--- src/rtl/conv1_ctrl.sv ---
// rtl/conv1_ctrl.sv - conv1 sliding-window sequencer: image RAM reads, MAC controls, f2 writes
// Walks a KxK window over the image, one tap per cycle, and retires each output pixel into f2.
module conv1_ctrl #(
  parameter int IMG_W = 32,
  parameter int K     = 5,
  parameter int OUT_W = 28
) (
  input  logic       i_clk,
  input  logic       i_rst_n,
  input  logic       i_start,
  output logic       o_busy,
  output logic       o_done,
  output logic [9:0] o_img_raddr,
  output logic       o_img_ren,
  output logic [4:0] o_w_idx,
  output logic       o_mac_clr,
  output logic       o_mac_en,
  output logic       o_f2_wen,
  output logic [9:0] o_f2_waddr
);
  localparam int KW = $clog2(K);
  localparam int CW = $clog2(OUT_W);
  localparam logic [KW-1:0] K_LAST = KW'(K - 1);
  localparam logic [CW-1:0] O_LAST = CW'(OUT_W - 1);

  typedef enum logic [1:0] {S_IDLE, S_RUN, S_DRAIN} state_t;
  state_t r_state, w_state_nxt;

  // r_* counters always describe the tap currently shown on o_img_raddr
  logic [KW-1:0] r_kx, r_ky, w_kx_nxt, w_ky_nxt;
  logic [CW-1:0] r_ox, r_oy, w_ox_nxt, w_oy_nxt;
  logic          w_run, w_tap_first, w_tap_last, w_frame_last;
  logic [9:0]    w_raddr_nxt, w_pix_addr;
  logic [4:0]    w_tap_idx;
  logic          r_p1_last, r_p2_last;
  logic [9:0]    r_p1_addr, r_p2_addr;

  assign w_run        = (r_state == S_RUN);
  assign w_tap_first  = (r_kx == '0) && (r_ky == '0);
  assign w_tap_last   = (r_kx == K_LAST) && (r_ky == K_LAST);
  assign w_frame_last = w_tap_last && (r_ox == O_LAST) && (r_oy == O_LAST);
  assign w_tap_idx    = 5'(r_ky) * 5'(K) + 5'(r_kx);
  assign w_pix_addr   = 10'(r_oy) * 10'(OUT_W) + 10'(r_ox);
  assign w_raddr_nxt  = (10'(w_oy_nxt) + 10'(w_ky_nxt)) * 10'(IMG_W)
                      + 10'(w_ox_nxt) + 10'(w_kx_nxt);

  always_comb begin
    w_state_nxt = r_state;
    w_kx_nxt    = r_kx;
    w_ky_nxt    = r_ky;
    w_ox_nxt    = r_ox;
    w_oy_nxt    = r_oy;
    case (r_state)
      S_IDLE: begin
        // the done cycle is still part of the previous frame, so start is refused there
        if (i_start && !o_done) begin
          w_state_nxt = S_RUN;
          w_kx_nxt    = '0;
          w_ky_nxt    = '0;
          w_ox_nxt    = '0;
          w_oy_nxt    = '0;
        end
      end
      S_RUN: begin
        if (w_frame_last) begin
          w_state_nxt = S_DRAIN;
          w_kx_nxt    = '0;
          w_ky_nxt    = '0;
          w_ox_nxt    = '0;
          w_oy_nxt    = '0;
        end else if (r_kx != K_LAST) begin
          w_kx_nxt = r_kx + KW'(1);
        end else begin
          w_kx_nxt = '0;
          if (r_ky != K_LAST) begin
            w_ky_nxt = r_ky + KW'(1);
          end else begin
            w_ky_nxt = '0;
            if (r_ox != O_LAST) begin
              w_ox_nxt = r_ox + CW'(1);
            end else begin
              w_ox_nxt = '0;
              w_oy_nxt = r_oy + CW'(1);
            end
          end
        end
      end
      S_DRAIN: begin
        // only the final pixel's write lands while draining
        if (o_f2_wen) w_state_nxt = S_IDLE;
      end
      default: w_state_nxt = S_IDLE;
    endcase
  end

  always_ff @(posedge i_clk or negedge i_rst_n) begin
    if (!i_rst_n) begin
      r_state <= S_IDLE;
      r_kx    <= '0;
      r_ky    <= '0;
      r_ox    <= '0;
      r_oy    <= '0;
    end else begin
      r_state <= w_state_nxt;
      r_kx    <= w_kx_nxt;
      r_ky    <= w_ky_nxt;
      r_ox    <= w_ox_nxt;
      r_oy    <= w_oy_nxt;
    end
  end

  // Stage 1 matches the RAM read; stages 2/3 cover the MAC and bias/ReLU registers.
  always_ff @(posedge i_clk or negedge i_rst_n) begin
    if (!i_rst_n) begin
      o_busy      <= 1'b0;
      o_done      <= 1'b0;
      o_img_ren   <= 1'b0;
      o_img_raddr <= '0;
      o_mac_en    <= 1'b0;
      o_mac_clr   <= 1'b0;
      o_w_idx     <= '0;
      r_p1_last   <= 1'b0;
      r_p1_addr   <= '0;
      r_p2_last   <= 1'b0;
      r_p2_addr   <= '0;
      o_f2_wen    <= 1'b0;
      o_f2_waddr  <= '0;
    end else begin
      o_busy      <= (w_state_nxt != S_IDLE);
      o_done      <= (r_state == S_DRAIN) && o_f2_wen;
      o_img_ren   <= (w_state_nxt == S_RUN);
      o_img_raddr <= (w_state_nxt == S_RUN) ? w_raddr_nxt : '0;
      o_mac_en    <= w_run;
      o_mac_clr   <= w_run && w_tap_first;
      o_w_idx     <= w_run ? w_tap_idx : '0;
      r_p1_last   <= w_run && w_tap_last;
      r_p1_addr   <= w_pix_addr;
      r_p2_last   <= r_p1_last;
      r_p2_addr   <= r_p1_addr;
      o_f2_wen    <= r_p2_last;
      o_f2_waddr  <= r_p2_addr;
    end
  end

endmodule

--- config.mk ---
export PLATFORM = ihp-sg13g2
export DESIGN_NAME = conv1_ctrl
export DESIGN_NICKNAME = d
export VERILOG_FILES = /design/src/rtl/conv1_ctrl.sv
export SDC_FILE = /design/constraint.sdc
export NUM_CORES = 1
export LEC_CHECK = 0
export ABC_AREA = 1
export BUFFER_PORTS_ARGS = -buffer_cell sg13g2_buf_2
export CORE_ASPECT_RATIO = 0.5
export CORE_MARGIN = 24
export CORE_UTILIZATION = 48
export DETAILED_ROUTE_END_ITERATION = 8
export GPL_ROUTABILITY_DRIVEN = 0
export PLACE_DENSITY = 0.75
export SYNTH_ARGS = -nofsm -noshare
export SYNTH_HDL_FRONTEND = slang
export SYNTH_SLANG_ARGS = --single-unit
--- constraint.sdc ---
create_clock -name i_clk -period 4.5 [get_ports i_clk]
set_clock_uncertainty 0.1 [all_clocks]
set_input_delay 0.45 -clock i_clk [delete_from_list [all_inputs] [get_ports i_clk]]
set_output_delay 0.45 -clock i_clk [all_outputs]
set_load 0.01 [all_outputs]
==> results by group, run 1 <==
Outcome
  – Status: complete, but fails checks
  – Failing checks: max-fanout violations

Floorplanning
  – Die Y: 127 µm
  – Io pins: 34
  – Tap Cells: 0
  – Initial core utilization: 50.1%
  – Site Rows: 20
  – Core box area: 11,900 µm²
  – Die X: 205 µm
  – Die ar.: 26,000 µm²

Setup path
  – Max incr delay on CP: 320 ps
  – Crit-path most repeated cell: nand2_1
  – Bufs and invs on worst path: 1
  – Cell Chain, Critical Path: inv_4, nand3_1, nor3_2, nand4_1, nand2_1, nand2_1, nand2_2, nand3_1, a21oi_2, nor2_2, nor2b_1, nor2b_2, nor2_2, nand2_2, nand2_1, nand2_1, nor2b_1
  – Req. time, crit path: 4570 ps
  – Startpoint types: flop
  – Crit path max fanout: 8
  – CP delay by family, top: simple AND/OR/NAND/NOR gates
  – Worst endpoint data arrival time: 2230 ps
  – Slowest-stage cell, CP: nand4_1
  – Worst setup EP type: flop
  – WS Path Type: flop to flop

Yosys
  – Commonest cells post-synth: 70 x dfrbpq_1, 58 x nand2_1, 51 x inv_1, 33 x nor2_1, 21 x a21oi_1
  – Area leader, netlist: dfrbpq_1
  – Ranking of synthesized cells by area: dfrbpq_1 58%, nand2_1 7.1%, inv_1 4.7%
  – Cells after Synth: 358
  – Post-synth top area share: 57.7%
  – Top-count cell post-synth: dfrbpq_1
  – Seq/Total Area, Yosys: 57.7%
  – Mapped Area: 5950 µm²
  – Mapped Nets: 361
  – Average size of a mapped cell: 16.6 µm²
  – Register bit count reported by yosys: 70
  – Post-synthesis cell type count: 27
  – Total number of yosys warnings: 1
  – Most used DFF post-synth: dfrbpq_1

Global route
  – Largest net degree at the start of global routing: 17
  – Initial antenna violation count: 0
  – Vias in the first global route: 2,587
  – Global route overflow: 0
  – Tot GR Track Use: 5.05%
  – First-pass GRT wire length: 15,000 µm

Timing
  – Final min period: 2160 ps
  – Slew at the pin closest to its max-slew limit: 370 ps
  – Fin. Hold Viols: 0
  – RSZ-0062 raised after global routing: no
  – Period utilisation layout: 47.9%
  – Slew Viols, Final: 0
  – # setup viols final: 0
  – Final hold slack: 87.7 ps
  – Setup TNS: 0 ps
  – Max-fanout violation count: 1
  – Peak Freq: 0.464 GHz
  – Rel. slew slack: 85.3%
  – Worst setup margin: 2340 ps

Detailed routing
  – Metal2 WL: 4460 µm
  – Vias/cell: 5.62
  – WL Metal4: 157 µm
  – Routed Metal3 length: 4450 µm
  – Via count: 2,399
  – Drt pass-1 iters: 4
  – DRC viols: 0
  – Post-DRT Antenna Nets: 0
  – DRT iter0 DRCs: 106
  – Routed len/inst: 21.3 µm
  – Post-Route WL: 9070 µm

Placement
  – HPWL after DPL: 6810 µm
  – Placed cells: 400
  – Area after DPL: 6280 µm²
  – I/O Buffers: 33
  – Post-Place Worst Slack: 2370 ps

Final layout
  – Final instance area: 7080 µm²
  – Synthesis-to-layout area growth: 19.1%
  – Post-route insts no fill: 427
  – Post-layout net count: 422
  – Layout cell share with drive strength beyond 1: 19.9%
  – Ant. Diodes: 0
  – Core Util, Final: 59.7%

Clock network
  – Clk slew on worst S/H paths: 30 ps
  – Clk root buf: buf_8
  – Post-CTS Resized: 0
  – Clk sinks: 70
  – CTS tree: built
  – Cts hold-fix bufs: 0
  – Clk Latency, worst-skew pair: 290 ps
  – Total CTS buffers: 17
  – Setup bufs post-CTS: 0
  – Clk buf depth: 2
  – H-tree lvl count: 4

Power and ir drop
  – VDD IR max: 2.45 mV
  – PD cells: 294 nW/µm²
  – Pleak: 354 nW
  – Power Total: 2.08 mW

Worst hold path
  – Min-delay worst type: flop to flop

Run
  – Max-cap viol count: 0
[routing by layer]
layer / share of wire [%] / global-route usage (%)
Metal5: 0 / 0
Metal3: 49 / 9.20
Metal4: 1.7 / 0
Metal2: 49 / 11.2
[registers in the layout, summed over array words and instances (netlist names), 2 cells and up]
| signal | cells |
|---|---|
| r_oy | 5 |
| r_state | 2 |
| o_w_idx | 5 |
| o_img_raddr | 10 |
| r_ox | 5 |
| r_ky | 3 |
| r_kx | 3 |
| r_p1_addr | 10 |
| o_f2_waddr | 10 |
| r_p2_addr | 10 |
[layout by cell type (no fill, tap or decap), drive strengths merged, types with 3 or more instances in the layout]
| cell type | netlist | routed |
|---|---|---|
| nor2b | 12 | 12 |
| buf | 3 | 62 |
| nand3 | 18 | 18 |
| a22oi | 5 | 5 |
| o21ai | 10 | 10 |
| nand2b | 4 | 4 |
| dfrbpq | 70 | 70 |
| nor2 | 43 | 43 |
| nor3 | 18 | 18 |
| nand3b | 3 | 3 |
| a21oi | 24 | 24 |
| nand2 | 70 | 70 |
| xnor2 | 12 | 12 |
| and2 | 3 | 3 |
| xor2 | 6 | 6 |
| inv | 54 | 64 |
[path summary, 6_finish.rpt]
kind                       slack [ps]          from  cells after the start              to
max                              2340       r_ky[0]                     17  o_img_raddr[9]
min                                90  r_p1_addr[2]                      0    r_p2_addr[2]
max reg2reg                      2340       r_ky[0]                     17  o_img_raddr[9]
min reg2reg                        90  r_p1_addr[2]                      0    r_p2_addr[2]
max in group asynchronous        3120       i_rst_n                      5       o_mac_clr
min in group asynchronous         270       i_rst_n                      1    r_p2_addr[8]
[cell families after synthesis]
family | after synthesis | synth area share, %
AO/OA/AOI/OAI | 39 | 6.37
XOR/XNOR | 18 | 4.39
flip-flops | 70 | 57.7
buffers and inverters | 57 | 6.10
AND/OR/NAND/NOR | 174 | 25.5
[worst register-to-register path: cells and delay by family (launching register included)]
| kind | cells | stage delay (ps) |
|---|---|---|
| and+or+nand+nor | 15 | 1480 |
| AOI/OAI and AO/OA | 1 | 120 |
| DFF | 1 | 280 |
| buffers and inverters | 1 | 50 |
[final cells by class]
class | count | area (µm²)
Fill cell | 590 | 4780
Sequential cell | 70 | 3430
Multi-Input combinational cell | 231 | 2160
Clock buffer | 17 | 749
Timing Repair Buffer | 45 | 386
Inverter | 54 | 307
Clock inverter | 10 | 54.4
[power by group]
group | switching, mW | total [mW] | internal [mW]
clock | 0.209 | 0.746 | 0.537
combinational | 0.173 | 0.297 | 0.125
sequential | 0.0448 | 1.04 | 0.991
Note: power is estimated with default switching activity, not from simulation.
==> run 2: changes to the inputs <==
--- a/config.mk
+++ b/config.mk
@@ -12,7 +12,7 @@
 export CORE_UTILIZATION = 48
 export DETAILED_ROUTE_END_ITERATION = 8
 export GPL_ROUTABILITY_DRIVEN = 0
-export PLACE_DENSITY = 0.75
+export PLACE_DENSITY = 0.78
 export SYNTH_ARGS = -nofsm -noshare
 export SYNTH_HDL_FRONTEND = slang
 export SYNTH_SLANG_ARGS = --single-unit
==> constraint.sdc (replaced) <==
create_clock -name i_clk -period 1.9 [get_ports i_clk]
set_clock_uncertainty 0.1 [all_clocks]
set_input_delay 0.19 -clock i_clk [delete_from_list [all_inputs] [get_ports i_clk]]
set_output_delay 0.19 -clock i_clk [all_outputs]
set_load 0.01 [all_outputs]
==> run 2 against run 1 <==
The run ends with max-fanout violations, negative setup slack unresolved; utilization grew 2.9 points; worst hold slack worse by 63 ps; routed wire length rose by 11%; cell area is 4.9% higher; worst setup slack got worse by 2400 ps; count of clock-buffer cells in the layout is the same; die area unchanged; non-clock buffer count rose by 34; critical path type unchanged.
==> results by group, run 2 (same netlist as run 1, synthesis figures left out) <==
Timing
  – Worst setup margin: -55.3 ps (was 2340 ps)
  – Slew Viols, Final: 0 (unchanged)
  – Setup TNS: -90.0 ps (was 0 ps)
  – Peak Freq: 0.511 GHz (was 0.464 GHz)
  – Final hold slack: 24.6 ps (was 87.7 ps)
  – Period utilisation layout: 103% (was 47.9%)
  – Fin. Hold Viols: 0 (unchanged)
  – RSZ-0062 raised after global routing: yes (was no)
  – Final min period: 1960 ps (was 2160 ps)
  – Slew at the pin closest to its max-slew limit: 285 ps (was 370 ps)
  – # setup viols final: 2 (was 0)
  – Max-fanout violation count: 1 (unchanged)
  – Rel. slew slack: 88.6% (was 85.3%)

Clock network
  – Total CTS buffers: 17 (unchanged)
  – Clk root buf: buf_8 (unchanged)
  – H-tree lvl count: 4 (unchanged)
  – Clk slew on worst S/H paths: 30 ps (about the same)
  – Clk buf depth: 2 (unchanged)
  – CTS tree: built (unchanged)
  – Clk sinks: 70 (unchanged)
  – Cts hold-fix bufs: 0 (unchanged)
  – Clk Latency, worst-skew pair: 290 ps (about the same)

Global route
  – Largest net degree at the start of global routing: 17 (unchanged)
  – Initial antenna violation count: 0 (unchanged)
  – Global route overflow: 0 (unchanged)
  – First-pass GRT wire length: 15,700 µm (was 15,000 µm)
  – Vias in the first global route: 2,566 (was 2,587)
  – Tot GR Track Use: 5.30% (was 5.05%)

Setup path
  – CP delay by family, top: simple AND/OR/NAND/NOR gates (unchanged)
  – Startpoint types: flop (unchanged)
  – Max incr delay on CP: 190 ps (was 320 ps)
  – Cell Chain, Critical Path: inv_4, nand3_1, nor2_2, nand3_1, buf_4, nand2_1, nand2_1, nand2_2, nand2_2, nand2_2, nand2_2, nor2_2, nor2b_2, nor3_2, nand3_1, nor2_2, buf_1, o21ai_1, nor2b_1 (was inv_4, nand3_1, nor3_2, nand4_1, nand2_1, nand2_1, nand2_2, nand3_1, a21oi_2, nor2_2, nor2b_1, nor2b_2, nor2_2, nand2_2, nand2_1, nand2_1, nor2b_1)
  – WS Path Type: flop to flop (unchanged)
  – Worst endpoint data arrival time: 2020 ps (was 2230 ps)
  – Req. time, crit path: 1960 ps (was 4570 ps)
  – Worst setup EP type: flop (unchanged)
  – Crit-path most repeated cell: nand2_2 (was nand2_1)
  – Slowest-stage cell, CP: dfrbpq_2 (was nand4_1)
  – Bufs and invs on worst path: 3 (was 1)
  – Crit path max fanout: 4 (was 8)

Floorplanning
  – Core box area: 11,900 µm² (unchanged)
  – Die ar.: 26,000 µm² (unchanged)
  – Die X: 205 µm (unchanged)
  – Initial core utilization: 50.1% (unchanged)
  – Io pins: 34 (unchanged)
  – Tap Cells: 0 (unchanged)
  – Site Rows: 20 (unchanged)
  – Die Y: 127 µm (unchanged)

Final layout
  – Synthesis-to-layout area growth: 24.9% (was 19.1%)
  – Commonest non-fill, non-tap cell in the layout: dfrbpq_1 (unchanged)
  – Layout cell share with drive strength beyond 1: 22.8% (was 19.9%)
  – Post-layout net count: 456 (was 422)
  – Most frequent cells in the layout: 67 x dfrbpq_1, 60 x inv_1, 57 x nand2_1, 42 x buf_1, 34 x buf_2 (was 70 x dfrbpq_1, 61 x inv_1, 58 x nand2_1, 33 x nor2_1, 33 x buf_2)
  – Ant. Diodes: 0 (unchanged)
  – Fillers: 579 (was 590)

Placement
  – I/O Buffers: 33 (unchanged)
  – HPWL after DPL: 7160 µm (was 6810 µm)
  – Post-Place Worst Slack: 10.1 ps (was 2370 ps)

Detailed routing
  – DRC viols: 0 (unchanged)
  – Via count: 2,580 (was 2,399)
  – Vias/cell: 5.60 (was 5.62)
  – DRT iter0 DRCs: 126 (was 106)
  – Drt pass-1 iters: 4 (unchanged)
  – Post-DRT Antenna Nets: 0 (unchanged)
  – Post-Route WL: 10,000 µm (was 9070 µm)
  – Routed len/inst: 21.8 µm (was 21.3 µm)

Power and ir drop
  – Pleak: 334 nW (was 354 nW)
  – VDD IR max: 8.46 mV (was 2.45 mV)
  – Power Total: 5.01 mW (was 2.08 mW)
  – PD cells: 674 nW/µm² (was 294 nW/µm²)

Outcome
  – Status: complete, but fails checks (unchanged)
  – Failing checks: max-fanout violations, negative setup slack (was max-fanout violations)

Run
  – Max-cap viol count: 0 (unchanged)

Worst hold path
  – Min-delay worst type: primary input to asynchronous set/reset pin (was flop to flop)
## run 2: where the power goes
| part | switching (mW) | total [mW] | internal (mW) |
|---|---|---|---|
| Combinational | 0.486 | 0.825 | 0.339 |
| Sequential | 0.0587 | 2.41 | 2.35 |
| Clock | 0.504 | 1.78 | 1.27 |
## run 2: path summary, 6_finish.rpt
check	from	slack [ps]	depth (start not counted)	to
worst max-delay path	r_ky[0]	-60	19	o_img_raddr[8]
worst min-delay path	i_rst_n	20	1	o_f2_waddr[8]
worst max register to register	r_ky[0]	-60	19	o_img_raddr[8]
worst min register to register	r_p1_addr[2]	90	0	r_p2_addr[2]
max in group asynchronous	i_rst_n	1140	3	r_kx[2]
min in group i_clk	r_p1_addr[2]	90	0	r_p2_addr[2]
## run 2: per-stage QoR
| stage | area [µm²] | instances | util [%] |
|---|---|---|---|
| 6_report | 7430 | 461 | 62.6 |
| 5_1_grt | 7430 | 461 | 62.6 |
| 4_1_cts | 7260 | 449 | 61.2 |
| 3_5_place_dp | 6420 | 419 | 54.1 |
| 3_3_place_gp | 6420 | 419 | 54.1 |
| 2_1_floorplan | 5950 | 358 | - |
## run 2: layer usage
metal,track usage [%],wire [µm]
Metal2,12.6,4970
Metal3,9.05,4690
Metal4,0,378
Metal5,0,0
## run 2: area by class of cell
cell class,instances,area (µm²),share of cell area (%)
clock buffer,17,749,10.1
clock inverter,10,54.4,0.733
inverter,54,312,4.20
multi-input combinational,231,2210,29.8
sequential,70,3430,46.2
timing repair buffer,79,666,8.96
## run 2: repair_timing
action                     4_1_cts  5_1_grt
pin swaps                        2       17
resized for setup                1       18
gates cloned                     0        0
setup buffers                    3       12
setup endpoints to repair        2        5
==> run 3: changes to the inputs <==
--- a/config.mk
+++ b/config.mk
@@ -8,11 +8,12 @@
 export ABC_AREA = 1
 export BUFFER_PORTS_ARGS = -buffer_cell sg13g2_buf_2
 export CORE_ASPECT_RATIO = 0.5
-export CORE_MARGIN = 24
 export CORE_UTILIZATION = 48
 export DETAILED_ROUTE_END_ITERATION = 8
 export GPL_ROUTABILITY_DRIVEN = 0
+export MAX_ROUTING_LAYER = Metal4
 export PLACE_DENSITY = 0.78
+export SLEW_MARGIN = 20
 export SYNTH_ARGS = -nofsm -noshare
 export SYNTH_HDL_FRONTEND = slang
 export SYNTH_SLANG_ARGS = --single-unit
==> run 3 against run 2 <==
The flow still finishes with violations (max-fanout violations, negative setup slack); die area decreased by 16%; register-to-register slack got worse by 20 ps; non-clock buffer count increased by 13; worst hold slack improved by 30 ps; sequential cell count unchanged; clock power about the same; sequential power about the same; routed wire length decreased by 2.2%; total power increased by 0.84%; cell area increased by 1.4%; count of clock-buffer cells in the layout unchanged; sequential share of layout area decreased by 0.66 points; critical path type unchanged; critical endpoint is now o_img_raddr[9]; largest power group unchanged.
==> results by group, run 3 (same netlist as run 1, synthesis figures left out) <==
Outcome
  – Status: complete, but fails checks (unchanged)
  – Failing checks: max-fanout violations, negative setup slack (unchanged)

Clock network
  – Clk slew on worst S/H paths: 30 ps (about the same)
  – Clk buf depth: 2 (unchanged)
  – Clk root buf: buf_8 (unchanged)
  – Clk sinks: 70 (unchanged)
  – Clk Latency, worst-skew pair: 290 ps (about the same)
  – CTS tree: built (unchanged)
  – Total CTS buffers: 17 (unchanged)
  – Cts hold-fix bufs: 0 (unchanged)
  – H-tree lvl count: 4 (unchanged)

Floorplanning
  – Die Y: 114 µm (was 127 µm)
  – Die X: 192 µm (was 205 µm)
  – Site Rows: 20 (unchanged)
  – Initial core utilization: 50.1% (unchanged)
  – Core box area: 11,900 µm² (unchanged)
  – Tap Cells: 0 (unchanged)
  – Io pins: 34 (unchanged)
  – Die ar.: 21,900 µm² (was 26,000 µm²)

Detailed routing
  – Routed len/inst: 20.7 µm (was 21.8 µm)
  – Post-Route WL: 9810 µm (was 10,000 µm)
  – Vias/cell: 5.59 (was 5.60)
  – Via count: 2,651 (was 2,580)
  – WL Metal4: 341 µm (was 378 µm)
  – DRC viols: 0 (unchanged)
  – Metal2 WL: 4780 µm (was 4970 µm)
  – Drt pass-1 iters: 4 (unchanged)
  – DRT iter0 DRCs: 166 (was 126)
  – Routed Metal3 length: 4700 µm (was 4690 µm)
  – Post-DRT Antenna Nets: 0 (unchanged)

Setup path
  – Startpoint types: flop (unchanged)
  – Crit path max fanout: 4 (unchanged)
  – Worst setup EP type: flop (unchanged)
  – Req. time, crit path: 1970 ps (was 1960 ps)
  – Worst endpoint data arrival time: 2040 ps (was 2020 ps)
  – WS Path Type: flop to flop (unchanged)
  – Reg2reg path depth: 20 (was 19)

Global route
  – Global route overflow: 0 (unchanged)
  – Vias in the first global route: 2,618 (was 2,566)
  – Tot GR Track Use: 8.90% (was 5.30%)
  – Initial antenna violation count: 0 (unchanged)
  – First-pass GRT wire length: 15,600 µm (was 15,700 µm)
  – Largest net degree at the start of global routing: 17 (unchanged)

Timing
  – # setup viols final: 3 (was 2)
  – Setup TNS: -146 ps (was -90.0 ps)
  – Slew at the pin closest to its max-slew limit: 246 ps (was 285 ps)
  – RSZ-0062 raised after global routing: yes (unchanged)
  – Final min period: 1970 ps (was 1960 ps)
  – Rel. slew slack: 90.2% (was 88.6%)
  – Fin. Hold Viols: 0 (unchanged)
  – Peak Freq: 0.507 GHz (was 0.511 GHz)
  – Slew Viols, Final: 0 (unchanged)
  – Period utilisation layout: 104% (was 103%)
  – Max-fanout violation count: 1 (unchanged)
  – Worst setup margin: -70.9 ps (was -55.3 ps)

Final layout
  – Core Util, Final: 63.5% (was 62.6%)
  – Layout cell share with drive strength beyond 1: 24.5% (was 22.8%)
  – Ant. Diodes: 0 (unchanged)
  – Post-layout net count: 469 (was 456)
  – Most frequent cells in the layout: 67 x dfrbpq_1, 59 x inv_1, 54 x nand2_1, 53 x buf_1, 38 x buf_2 (was 67 x dfrbpq_1, 60 x inv_1, 57 x nand2_1, 42 x buf_1, 34 x buf_2)
  – Synthesis-to-layout area growth: 26.7% (was 24.9%)
  – Commonest non-fill, non-tap cell in the layout: dfrbpq_1 (unchanged)
  – Fillers: 573 (was 579)

Power and ir drop
  – VDD IR max: 5.79 mV (was 8.46 mV)
  – PD cells: 670 nW/µm² (was 674 nW/µm²)
  – Pleak: 329 nW (was 334 nW)

Placement
  – I/O Buffers: 33 (unchanged)
  – HPWL after DPL: 6990 µm (was 7160 µm)
  – Post-Place Worst Slack: -2.32 ps (was 10.1 ps)

Worst hold path
  – Min-delay worst type: primary input to asynchronous set/reset pin (unchanged)

Run
  – Max-cap viol count: 0 (unchanged)
## run 3: cell count changes in the layout (fill, tap and decap cells not counted), moves of 2 or more
cell     previous run  this run
buf_1              42        53
buf_2              34        38
inv_2               1         3
nand2_1            57        54
nand2_2            13        16
nor2_1             27        25
nor2_2             16        18
nor2b_1            10         8
nor2b_2             2         4
## run 3: critical path: stages (launching register included)
cell and delay (ps):
dfrbpq_2 190, inv_4 30, nand3_1 140, nor2_2 130, nand3_1 110, buf_4 110, nor2_2 60, nor2_2 50
nand2_2 50, nand2_2 50, nand2_2 40, nand2_2 50, nor2_2 80, nor2b_2 60, nor3_2 120, nand3_1 140
nor2_2 120, nand2_2 80, nand3_1 50, nand2_1 50, nor2b_1 50
## run 3: where the power goes
| group | switching (mW) | internal (mW) |
|---|---|---|
| logic | 0.498 | 0.357 |
| registers | 0.0660 | 2.35 |
| clock network | 0.507 | 1.27 |
| total | 1.07 | 3.98 |
## run 3: area by class of cell
cell class | count | area, µm² | area share (%)
sequential | 70 | 3430 | 45.6
multi-input combinational | 231 | 2240 | 29.8
clock buffer | 17 | 749 | 9.94
timing repair buffer | 92 | 744 | 9.87
inverter | 54 | 310 | 4.12
clock inverter | 10 | 54.4 | 0.722
## run 3: worst paths after layout
| path | slack, ps | end | from |
|---|---|---|---|
| min in group i_clk | 90 | r_p2_addr[6] | r_p1_addr[6] |
| hold reg to reg | 90 | r_p2_addr[6] | r_p1_addr[6] |
| max in group asynchronous | 1140 | o_busy | i_rst_n |
| setup / recovery | -70 | o_img_raddr[9] | r_ky[0] |
| hold / removal | 50 | r_ky[0] | i_rst_n |
| setup reg to reg | -70 | o_img_raddr[9] | r_ky[0] |
## run 3: per-stage QoR
stage          area (µm²)  power, mW  hold WS [ps]  cells
2_1_floorplan        5950       2.96          83.6    358
3_3_place_gp         6400       3.19          83.8    416
3_5_place_dp         6400       3.20          84.2    416
4_1_cts              7240       5.02          44.2    446
5_1_grt              7540       5.27          53.5    474
6_report             7540       5.05          54.4    474
## run 3: what timing repair did
action / in CTS / in global routing
setup buffers: 3 / 28
setup endpoints to repair: 1 / 5
pin swaps: 2 / 25
hold endpoints to repair: 0 / 0
resized for setup: 2 / 27
cloned: 0 / 0
## run 3: metal layers
layer	part of all wire, %	vias up	track usage (%)
Metal1	-	1411	-
Metal2	49	1177	15.3
Metal3	48	63	10.8
Metal4	3.5	0	0
Metal5	0	-	-
